### src/rtl/booth_pkg.sv
// booth_pkg: shared types and build-dependent sizing for the Booth multiplier.
// BOOTH_RADIX4_EN selects radix-4 recoding; otherwise radix-2.
package booth_pkg;

    typedef enum logic [1:0] {IDLE, BUSY, DONE} state_e;

    typedef enum logic [2:0] {OP_NONE, OP_ADD1, OP_SUB1, OP_ADD2, OP_SUB2} booth_op_e;

`ifdef BOOTH_RADIX4_EN
    localparam int BOOTH_BITS = 3;
    localparam int SHIFT = 2;

    // Operand extension width: WIDTH+1 rounded up to even.
    function automatic int ext_width(input int w);
        return (w + 2) / 2 * 2;
    endfunction

    // Two guard bits keep A from overflowing when +-2M is added.
    function automatic int acc_width(input int w);
        return ext_width(w) + 2;
    endfunction

    function automatic int iter_count(input int w);
        return ext_width(w) / 2;
    endfunction
`else
    localparam int BOOTH_BITS = 2;
    localparam int SHIFT = 1;

    function automatic int ext_width(input int w);
        return w + 1;
    endfunction

    function automatic int acc_width(input int w);
        return w + 1;
    endfunction

    function automatic int iter_count(input int w);
        return w + 1;
    endfunction
`endif

endpackage

### src/rtl/booth_recoder.sv
// booth_recoder: maps the inspected multiplier bits to a Booth operation.
// BOOTH_RADIX4_EN selects the radix-4 table; otherwise radix-2.
module booth_recoder
    import booth_pkg::*;
(
    input  logic [BOOTH_BITS-1:0] bits,
    output booth_op_e             op
);

`ifdef BOOTH_RADIX4_EN
    assign op = (bits == 3'b001 || bits == 3'b010) ? OP_ADD1 :
                (bits == 3'b011)                   ? OP_ADD2 :
                (bits == 3'b100)                   ? OP_SUB2 :
                (bits == 3'b101 || bits == 3'b110) ? OP_SUB1 : OP_NONE;
`else
    assign op = (bits == 2'b01) ? OP_ADD1 :
                (bits == 2'b10) ? OP_SUB1 : OP_NONE;
`endif

endmodule

### src/rtl/booth_mult_seq.sv
// booth_mult_seq: sequential signed/unsigned Booth multiplier with valid/ready handshake.
// BOOTH_RADIX4_EN selects radix-4 recoding (fewer iterations); default is radix-2.
module booth_mult_seq
    import booth_pkg::*;
#(
    parameter int WIDTH = 8
) (
    input  logic               clk,
    input  logic               rst,
    input  logic               in_valid,
    output logic               in_ready,
    input  logic [WIDTH-1:0]   a,
    input  logic [WIDTH-1:0]   b,
    input  logic               is_signed,
    output logic               out_valid,
    input  logic               out_ready,
    output logic [2*WIDTH-1:0] product,
    output logic               busy
);

    localparam int EW   = ext_width(WIDTH);
    localparam int AW   = acc_width(WIDTH);
    localparam int ITER = iter_count(WIDTH);
    localparam int CW   = $clog2(ITER + 1);
    localparam int TW   = AW + EW + 1;

    state_e          state, state_n;
    logic [AW-1:0]   m, acc, addend, sum;
    logic [EW-1:0]   q;
    logic            qm1;
    logic [CW-1:0]   cnt;
    logic [TW-1:0]   shifted;
    logic            accept, last;
    booth_op_e       op;

    booth_recoder u_recoder (
        .bits ({q[BOOTH_BITS-2:0], qm1}),
        .op   (op)
    );

    assign accept    = in_valid && state == IDLE;
    assign last      = state == BUSY && cnt == CW'(1);
    assign in_ready  = state == IDLE;
    assign out_valid = state == DONE;
    assign busy      = state != IDLE;

    // One add/sub and the arithmetic shift of {A,Q,Qm1} happen in the same cycle.
    always_comb begin
        addend  = op == OP_ADD1 ? m :
                  op == OP_SUB1 ? -m :
                  op == OP_ADD2 ? m << 1 :
                  op == OP_SUB2 ? -(m << 1) : '0;
        sum     = acc + addend;
        shifted = TW'($signed({sum, q, qm1}) >>> SHIFT);
    end

    always_comb begin
        state_n = accept                      ? BUSY :
                  last                        ? DONE :
                  (state == DONE && out_ready) ? IDLE : state;
    end

    always_ff @(posedge clk or posedge rst) begin
        if (rst) state <= IDLE;
        else     state <= state_n;
    end

    always_ff @(posedge clk or posedge rst) begin
        if (rst) begin
            m       <= '0;
            acc     <= '0;
            q       <= '0;
            qm1     <= 1'b0;
            cnt     <= '0;
            product <= '0;
        end else if (accept) begin
            m   <= {{(AW-WIDTH){is_signed & a[WIDTH-1]}}, a};
            q   <= {{(EW-WIDTH){is_signed & b[WIDTH-1]}}, b};
            acc <= '0;
            qm1 <= 1'b0;
            cnt <= CW'(ITER);
        end else if (state == BUSY) begin
            acc <= shifted[TW-1 -: AW];
            q   <= shifted[EW:1];
            qm1 <= shifted[0];
            cnt <= cnt - CW'(1);
            if (last) product <= shifted[2*WIDTH:1];
        end
    end

endmodule

### config.mk
export PLATFORM = ihp-sg13g2
export DESIGN_NAME = booth_mult_seq
export DESIGN_NICKNAME = d
export VERILOG_FILES = /design/src/rtl/booth_pkg.sv /design/src/rtl/booth_recoder.sv /design/src/rtl/booth_mult_seq.sv
export SDC_FILE = /design/constraint.sdc
export NUM_CORES = 1
export LEC_CHECK = 0
export BUFFER_PORTS_ARGS = -buffer_cell sg13g2_buf_2
export CAP_MARGIN = 20
export CORE_MARGIN = 20
export CORE_UTILIZATION = 45
export CTS_CLUSTER_SIZE = 4
export DETAILED_ROUTE_END_ITERATION = 10
export PLACE_DENSITY = 0.77
export SKIP_LAST_GASP = 1
export SLEW_MARGIN = 20
export SYNTH_ARGS = -nofsm -noshare
export SYNTH_HDL_FRONTEND = slang
export SYNTH_SLANG_ARGS = --single-unit
### constraint.sdc
create_clock -name clk -period 2.2 [get_ports clk]
set_input_delay 0.11 -clock clk [delete_from_list [all_inputs] [get_ports clk]]
set_output_delay 0.11 -clock clk [all_outputs]
set_load 0.005 [all_outputs]
==> results.cfg, run 1 <==
[yosys]
synth_top_cell_by_area = dfrbpq_1
ys_top_cells_by_area = dfrbpq_1 (51%), mux2_1 (6.9%), o21ai_1 (6.5%), nand2_1 (5.1%), xnor2_1 (4.0%)
ys_seq_area_frac = 0.5091
syn_inst = 267
syn_area_sq_mm = 0.004716
ys.flop_type = dfrbpq_1
ys_ff_latch = 49
synth_nets = 288
ys_types = 35
avgSynthCellArea_sq_um = 17.66
ys_warn_count = 1
synth_top_area_share = 0.5091

[drt]
wirelength_um = 8177
final_antenna_net_count = 0
firstDrtPassIters = 4
drc = 0
drtIter0Drc = 175
vias = 2073
detail_route.vias_per_cell = 6.151
wl_per_cell_um = 24.26

[die]
io_pins = 40
nWellTaps = 0
die-height_um = 142.4
die_w_um = 142.4
coreArea_sq_mm = 0.01000
start_util = 0.4715
rows = 26
die_area_sq_mm = 0.02027

[sta]
slew_viol_final = 0
max_slew.worst_pin.slew_ns = 0.4002
finalCriticalPeriod_ns = 2.030
rsz0062_at_grt = no
finalSetupTns_ns = 0
hold_slack_ns = 0.04616
fanout_violations = 0
finalClockSkew_ns = 0.003148
hold_viol_final = 0
min_period_over_period = 0.9226
setup_violations = 0
relSlewSlack = 0.8404
fmaxAchievable_mhz = 492.7

[power_and_ir_drop]
netSwitchingFraction = 0.3084
p_leak_nw = 325.5
p_sw_mw = 1.164
power.density_mw_per_mm2 = 718.8
ir_drop_v = 0.006085
power_frac_comb = 0.368
intPower_mw = 2.609
seqPwrFrac = 0.536
pwr-share-clk = 0.097

[critical_path]
critPathKind = reg -> reg
path_max_fanout = 6
startpoint = q[0]
regToRegStartpoint = q[0]
rr_endpoint = product[15]
path_depth = 10
critPathArrivalTime_ns = 2.13
crit_end = product[15]
critPathSlowestCell = a221oi_1
ff2ff_setup_slack_ns = 0.17
r2r_cells = 10
cpLargestDelayFamily = compound AO/OA/AOI/OAI gates
crit_buf_inv = 1
startpoint_type = register
slowest_delay_ns = 0.27
cp-end-kind = register
crit_required_ns = 2.30
path_cells = nor2b_2, buf_1, a22oi_1, a221oi_1, nand4_1, a221oi_1, o21ai_1, a21oi_1, xnor2_1, o21ai_1

[clocking]
cts_resized = 0
numCtsBuffers = 9
insertion_delay_ns = 0.23
htree_levels = 3
clockRootBuffer = buf_4
cts_buffer_depth = 2
cts_num_sinks = 49
clk_pin_slew_worst_paths_ns = 0.05
cts_tree = built

[place]
place.gp.congestion = 0.4961
placed_cell_area_sq_mm = 0.005051
dp_hpwl_um = 6334
port_buffers = 39

[global_route]
grt_max_degree = 9
grtUsageTotal = 0.05823
grt_pass1_vias = 2071
grt_pass1_wl_um = 13050
antenna_found_initial = 0
grt_overflow = 0

[finish]
layout-drive-gt1-share = 0.1662
syn2layout_area_growth_pct = 11.31
nets = 353
diodes = 0
final_core_util = 0.5249
final_area_sq_mm = 0.005249

[status]
status = finished, final reports clean

[hold_path]
min_from = a[7]
hold_path_class = in -> reg

[flow_run]
maxCapViolations = 0
## cell usage after synthesis (3+ instances only)
cell type / n
a21o_1: 5
a21oi_1: 5
a221oi_1: 6
a22oi_1: 11
and2_1: 3
buf_1: 7
buf_8: 3
dfrbpq_1: 49
inv_1: 9
mux2_1: 18
nand2_1: 33
nand2b_1: 4
nand3_1: 14
nor2_1: 10
nor2b_1: 9
nor3_1: 8
o21ai_1: 34
xnor2_1: 13
xor2_1: 4
## power groups by stage
stage                     Combinational [mW]  Clock [mW]  Sequential [mW]
after global placement                  1.31           0             2.03
after detailed placement                1.36           0             2.04
after CTS                               1.37       0.378             2.03
final                                   1.39       0.366             2.02
after floorplan                         1.08           0             1.97
after global routing                    1.54       0.411             2.06
## how the worst min path moves through the flow
stage,end,slack [ns],cells after the start
after floorplan,m[8],0.21,2
after CTS,q[8],0.03,3
after global routing,m[8],0.02,3
after detailed placement,product[9],0.28,2
final,m[8],0.05,3
after global placement,product[8],0.27,2
## cell type report
| cell class | count | area [sq um] |
|---|---|---|
| fill | 552 | 4752 |
| sequential | 49 | 2400 |
| multi-input combinational | 193 | 2052 |
| timing repair buffer | 68 | 564.3 |
| clock buffer | 9 | 130.6 |
| inverter | 11 | 63.50 |
| clock inverter | 7 | 38.10 |
## state kept, by name (all words and copies together) (netlist names)
register,cells
product,16
m,9
q,9
acc,8
cnt,4
state,2
qm1,1
## what timing repair did
| item | CTS | global route |
|---|---|---|
| hold buffers | 0 | 0 |
| setup endpoints to repair | 0 | 3 |
| setup buffers | 0 | 4 |
## logic make-up (layout without fill, tap and decap cells)
family	after synthesis	in the layout	synth area share
and+or+nand+nor	96	96	0.1782
AOI/OAI and AO/OA	62	62	0.1354
DFF	49	49	0.5091
buffers and inverters	25	95	0.05580
muxes	18	18	0.06926
xor gates and xnor gates	17	17	0.05233
## worst reg2reg max path: stages (launching register included)
cell and delay, ns:
dfrbpq_1 0.24, nor2b_2 0.16, buf_1 0.15, a22oi_1 0.15, a221oi_1 0.21, nand4_1 0.20, a221oi_1 0.27, o21ai_1 0.15
a21oi_1 0.12, xnor2_1 0.12, o21ai_1 0.12
## through the flow
stage / power (mW) / cells / setup slack [ns]
final: 3.773 / 337 / 0.1704
after global routing: 4.014 / 337 / 0.003439
after CTS: 3.775 / 333 / 0.1238
after detailed placement: 3.409 / 317 / 0.1415
after global placement: 3.344 / 317 / 0.2583
after floorplan: 3.055 / 267 / 0.4499
## layer usage
| metal | up-vias | GRT usage | wire length (um) |
|---|---|---|---|
| Metal4 | 2 | 0 | 233 |
| Metal5 | - | 0 | 18 |
| Metal3 | 42 | 0.08401 | 3221 |
| Metal1 | 1105 | - | - |
| Metal2 | 924 | 0.1581 | 4703 |
## cells in the final DEF (no fill, tap or decap), types with 5 or more instances in the layout
cell type,instances
mux2_1,18
o21ai_1,34
buf_1,29
nand2_1,33
a221oi_1,6
a22oi_1,11
nor2_1,10
buf_4,9
nand3_1,14
a21oi_1,5
nor3_1,8
inv_1,16
dfrbpq_1,49
xnor2_1,13
buf_2,39
a21o_1,5
nor2b_1,9
(Power assumes the default switching activity.)
==> inputs of run 2 (changes only) <==
--- a/config.mk
+++ b/config.mk
@@ -5,13 +5,13 @@
 export SDC_FILE = /design/constraint.sdc
 export NUM_CORES = 1
 export LEC_CHECK = 0
-export BUFFER_PORTS_ARGS = -buffer_cell sg13g2_buf_2
 export CAP_MARGIN = 20
 export CORE_MARGIN = 20
 export CORE_UTILIZATION = 45
 export CTS_CLUSTER_SIZE = 4
 export DETAILED_ROUTE_END_ITERATION = 10
-export PLACE_DENSITY = 0.77
+export DONT_BUFFER_PORTS = 1
+export PLACE_DENSITY = 0.67
 export SKIP_LAST_GASP = 1
 export SLEW_MARGIN = 20
 export SYNTH_ARGS = -nofsm -noshare
==> run 2 against run 1 <==
Die area did not move. Via count fell by 2.8%. Clock skew rose by 0.0053 ns. Count of clock-buffer cells in the layout did not move. Design area fell by 3.1%. Fmax rose by 0.22%. Register-to-register slack barely moved. Core utilization fell by 1.6 points. Wire length barely moved. Setup slack improved by 0.0044 ns. Global-route usage barely moved.
==> results.cfg, run 2 (synthesis gave the netlist of run 1 again) <==
[status]
status = finished, final reports clean

[sta]
max_slew.worst_pin.slew_ns = 0.3862
min_period_over_period = 0.9205
finalCriticalPeriod_ns = 2.025
worst_slack_ns = 0.1748
fanout_violations = 0
setup_violations = 0
fmaxAchievable_mhz = 493.8
hold_viol_final = 0
rsz0062_at_grt = no
finalClockSkew_ns = 0.008439
relSlewSlack = 0.8460
slew_viol_final = 0
finalSetupTns_ns = 0

[clocking]
clk_pin_slew_worst_paths_ns = 0.06
htree_levels = 3
cts_num_sinks = 49
numCtsBuffers = 9
cts_setup_buffers = 0
clockRootBuffer = buf_4
insertion_delay_ns = 0.24
cts_tree = built
cts_buffer_depth = 2

[place]
dp_worst_setup_slack_ns = 0.2464
place_inst = 277
port_buffers = 0
place.gp.congestion = 0.4987
dp_hpwl_um = 6150

[global_route]
grt_pass1_vias = 2026
grt_pass1_wl_um = 12950
grtUsageTotal = 0.05813
antenna_found_initial = 0
grt_max_degree = 9
grt_overflow = 0

[finish]
syn2layout_area_growth_pct = 7.888
layout-drive-gt1-share = 0.05537
fin_cells = 307
top_register = product
final_common_cell = dfrbpq_1
final_cell_mix = dfrbpq_1 (49), o21ai_1 (34), nand2_1 (33), buf_1 (24), mux2_1 (18)
diodes = 0
nets = 323
largest_reg_flops = 16
reg_top3 = product: 16 flops, m: 9 flops, q: 9 flops

[die]
io_pins = 40
start_util = 0.4715
rows = 26
die_area_sq_mm = 0.02027
die-height_um = 142.4
coreArea_sq_mm = 0.01000
nWellTaps = 0
die_w_um = 142.4

[hold_path]
min_from = b[1]
holdPathStages = 2
hold_path_class = in -> reg
min_to = q[1]

[critical_path]
cp-end-kind = register
path_cells = or3_1, xor2_1, a22oi_1, a221oi_1, nand4_1, a221oi_1, o21ai_1, a21oi_1, xnor2_1, o21ai_1
crit_required_ns = 2.31
rr_endpoint = product[15]
r2r_cells = 10
critPathSlowestCell = a221oi_1
path_max_fanout = 8
regToRegStartpoint = m[0]
critPathKind = reg -> reg
slowest_delay_ns = 0.29
ff2ff_setup_slack_ns = 0.17
startpoint_type = register
crit_buf_inv = 0
cpLargestDelayFamily = compound AO/OA/AOI/OAI gates
critPathArrivalTime_ns = 2.14

[power_and_ir_drop]
p_leak_nw = 334.4
ir_drop_v = 0.007050
power.density_mw_per_mm2 = 724.6

[drt]
wirelength_um = 8184
drc = 0
detail_route.vias_per_cell = 6.560
wl_per_cell_um = 26.66
routed-wl-metal3_um = 3406
wl_metal2_um = 4613
wl_metal4_um = 164
final_antenna_net_count = 0
drtIter0Drc = 90
vias = 2014
firstDrtPassIters = 4

[flow_run]
maxCapViolations = 0
## run 2: cell count changes in the layout (fill, tap and decap cells not counted)
cell,before,now
dlygate4sd3_1,0,14
buf_1,29,24
buf_2,39,0
## run 2: worst max-delay path by stage
stage	from	endpoint	slack (ns)	depth (start not counted)
floorplan	m[0]	acc[7]	0.45	11
global placement	m[0]	product[15]	0.32	10
CTS	m[0]	product[15]	0.19	10
detailed placement	q[0]	product[15]	0.25	11
finish	m[0]	product[15]	0.17	10
global route	m[0]	product[15]	0.005	10
## run 2: power breakdown
group	internal, mW	total [mW]	switching, mW
logic	0.586	1.28	0.692
clock network	0.161	0.371	0.210
registers	1.80	2.04	0.240
total	2.54	3.69	1.14
## run 2: what timing repair did
action	CTS	global route
endpoints found under the hold margin	10	3
hold buffers	11	3
endpoints found under the setup margin	0	1
resized for setup	0	0
## run 2: per-layer routing
metal / GRT usage / part of all wire
Metal2: 0.1563 / 0.56
Metal3: 0.08508 / 0.42
Metal4: 0 / 0.020
Metal5: 0 / 0
## run 2: area by class of cell
class	count	area, sq um
repair buffers	38	402.8
clock buffers	9	130.6
multi-input cells	193	2052
inverters	11	63.50
fillers	567	4913
flip-flops and latches	49	2400
clock inverters	7	38.10
## run 2: through the flow
stage | total power, mW | instance area (sq um) | util | hold WS [ns]
floorplan | 3.055 | 4716 | - | 0.2088
global route | 3.934 | 5088 | 0.5087 | 0.005678
finish | 3.687 | 5088 | 0.5087 | 0.01491
detailed placement | 3.318 | 4690 | 0.4690 | 0.2175
global placement | 3.284 | 4690 | 0.4690 | 0.2128
CTS | 3.704 | 5039 | 0.5038 | 0.0009151
==> inputs of run 3 (changes only) <==
--- a/config.mk
+++ b/config.mk
@@ -12,6 +12,7 @@
 export DETAILED_ROUTE_END_ITERATION = 10
 export DONT_BUFFER_PORTS = 1
 export PLACE_DENSITY = 0.67
+export SETUP_SLACK_MARGIN = 0.3
 export SKIP_LAST_GASP = 1
 export SLEW_MARGIN = 20
 export SYNTH_ARGS = -nofsm -noshare
==> constraint.sdc (replaced) <==
create_clock -name clk -period 1.9 [get_ports clk]
set_input_delay 0.095 -clock clk [delete_from_list [all_inputs] [get_ports clk]]
set_output_delay 0.095 -clock clk [all_outputs]
set_load 0.005 [all_outputs]
==> run 3 against run 2 <==
First-iteration DRC count up 82%. Wire length grew 6.6%. Design area rose by 6.9%. Sequential power rose by 17%. Clock skew shrank 0.0018 ns. Non-clock buffer count rose by 32. Count of clock-buffer cells in the layout stayed put.
==> results.cfg, run 3 (synthesis gave the netlist of run 1 again) <==
[status]
status = finished, final reports clean

[global_route]
grt_pass1_vias = 2224
grt_pass1_wl_um = 14080
grt_max_degree = 9
antenna_found_initial = 0
grt_overflow = 0
grtUsageTotal = 0.06111

[drt]
wl_metal2_um = 4924
wl_metal4_um = 309
final_antenna_net_count = 0
vias = 2177
drc = 0
routed-wl-metal3_um = 3486
wl_per_cell_um = 25.73
wirelength_um = 8721
drtIter0Drc = 164
highest_layer = Metal4
firstDrtPassIters = 4
detail_route.vias_per_cell = 6.422

[finish]
final_core_util = 0.5437
layout-drive-gt1-share = 0.1268
final_common_cell = dfrbpq_1
reg_top3 = product: 16 flops, m: 9 flops, q: 9 flops
diodes = 0
largest_reg_flops = 16
final_cell_mix = dfrbpq_1 (45), buf_1 (42), o21ai_1 (34), nand2_1 (33), mux2_1 (18)
top_register = product
nFillCells = 543
syn2layout_area_growth_pct = 15.31
nets = 355
fin_cells = 339

[critical_path]
path_cells = buf_2, or4_1, o21ai_1, a22oi_1, buf_1, buf_2, buf_1, buf_1, buf_1, buf_1, buf_1, buf_2, xor2_1, xnor2_1, o21ai_1
critPathSlowestCell = or4_1
path_max_fanout = 5
crit_buf_inv = 9
cp-end-kind = register
crit_required_ns = 1.99
critPathKind = reg -> reg
critPathArrivalTime_ns = 1.97
startpoint_type = register
crit_top_cell = buf_1
ff2ff_setup_slack_ns = 0.03
cpLargestDelayFamily = buffers and inverters
slowest_delay_ns = 0.24

[sta]
rsz0062_at_grt = yes
hold_viol_final = 0
finalCriticalPeriod_ns = 1.873
relSlewSlack = 0.8563
fmaxAchievable_mhz = 533.9
fanout_violations = 0
slew_viol_final = 0
finalClockSkew_ns = 0.006623
setup_violations = 0
finalSetupTns_ns = 0
hold_slack_ns = 0.03012
min_period_over_period = 0.9858
max_slew.worst_pin.slew_ns = 0.3604

[die]
io_pins = 40
die_area_sq_mm = 0.02027
die-height_um = 142.4
start_util = 0.4715
rows = 26
nWellTaps = 0
die_w_um = 142.4
coreArea_sq_mm = 0.01000

[clocking]
cts_buffer_depth = 2
cts_tree = built
insertion_delay_ns = 0.23
clockRootBuffer = buf_4
htree_levels = 3
numCtsBuffers = 9
clk_pin_slew_worst_paths_ns = 0.05
cts_num_sinks = 49

[power_and_ir_drop]
total_power_mw = 4.509
p_leak_nw = 317.9
power.density_mw_per_mm2 = 829.2
ir_drop_v = 0.01009

[place]
port_buffers = 0
place_inst = 281
dp_hpwl_um = 6185
place.gp.congestion = 0.4985

[flow_run]
maxCapViolations = 0

[hold_path]
hold_path_class = in -> reg
-- run 3: cell count changes in the layout (fill, tap and decap cells not counted), sizes merged --
| cell | before | now |
|---|---|---|
| buf | 33 | 62 |
| dlygate4sd3 | 14 | 17 |
-- run 3: repair_timing --
item,in CTS,in global routing
gates resized for setup,12,11
hold endpoints to repair,16,1
pin swaps,13,7
endpoints found under the setup margin,6,10
hold buffers,16,1
setup buffers,21,4
-- run 3: layout make-up --
cell class | count | area (sq um) | share of cell area
Sequential cell | 49 | 2408 | 0.4428
Multi-Input combinational cell | 193 | 2099 | 0.3861
Timing Repair Buffer | 70 | 696.7 | 0.1281
Clock buffer | 9 | 130.6 | 0.02402
Inverter | 11 | 65.32 | 0.01201
Clock inverter | 7 | 38.10 | 0.007007
-- run 3: stage by stage --
stage | setup WS [ns] | area [sq um]
2_1_floorplan | 0.1584 | 4716
3_3_place_gp | 0.1478 | 4725
3_5_place_dp | 0.04789 | 4725
4_1_cts | 0.1665 | 5351
5_1_grt | -0.09929 | 5438
6_report | 0.02694 | 5438
-- run 3: power breakdown --
| group | switching [mW] | internal (mW) |
|---|---|---|
| sequential | 0.289 | 2.09 |
| combinational | 0.891 | 0.813 |
| clock | 0.240 | 0.186 |
-- run 3: worst paths after layout --
path / start / endpoint / cells past startpoint
hold reg to reg: product[12] / product[12] / 2
setup / recovery: m[0] / acc[3] / 15
setup reg to reg: m[0] / acc[3] / 15
min in group asynchronous: rst / q[2] / 1
max in group asynchronous: rst / cnt[3] / 4
hold / removal: b[0] / q[0] / 2
-- run 3: per-layer routing --
| layer | vias to the layer above | global-route usage |
|---|---|---|
| Metal5 | - | 0 |
| Metal1 | 1117 | - |
| Metal3 | 65 | 0.08490 |
| Metal2 | 995 | 0.1694 |
| Metal4 | 0 | 0.0009357 |
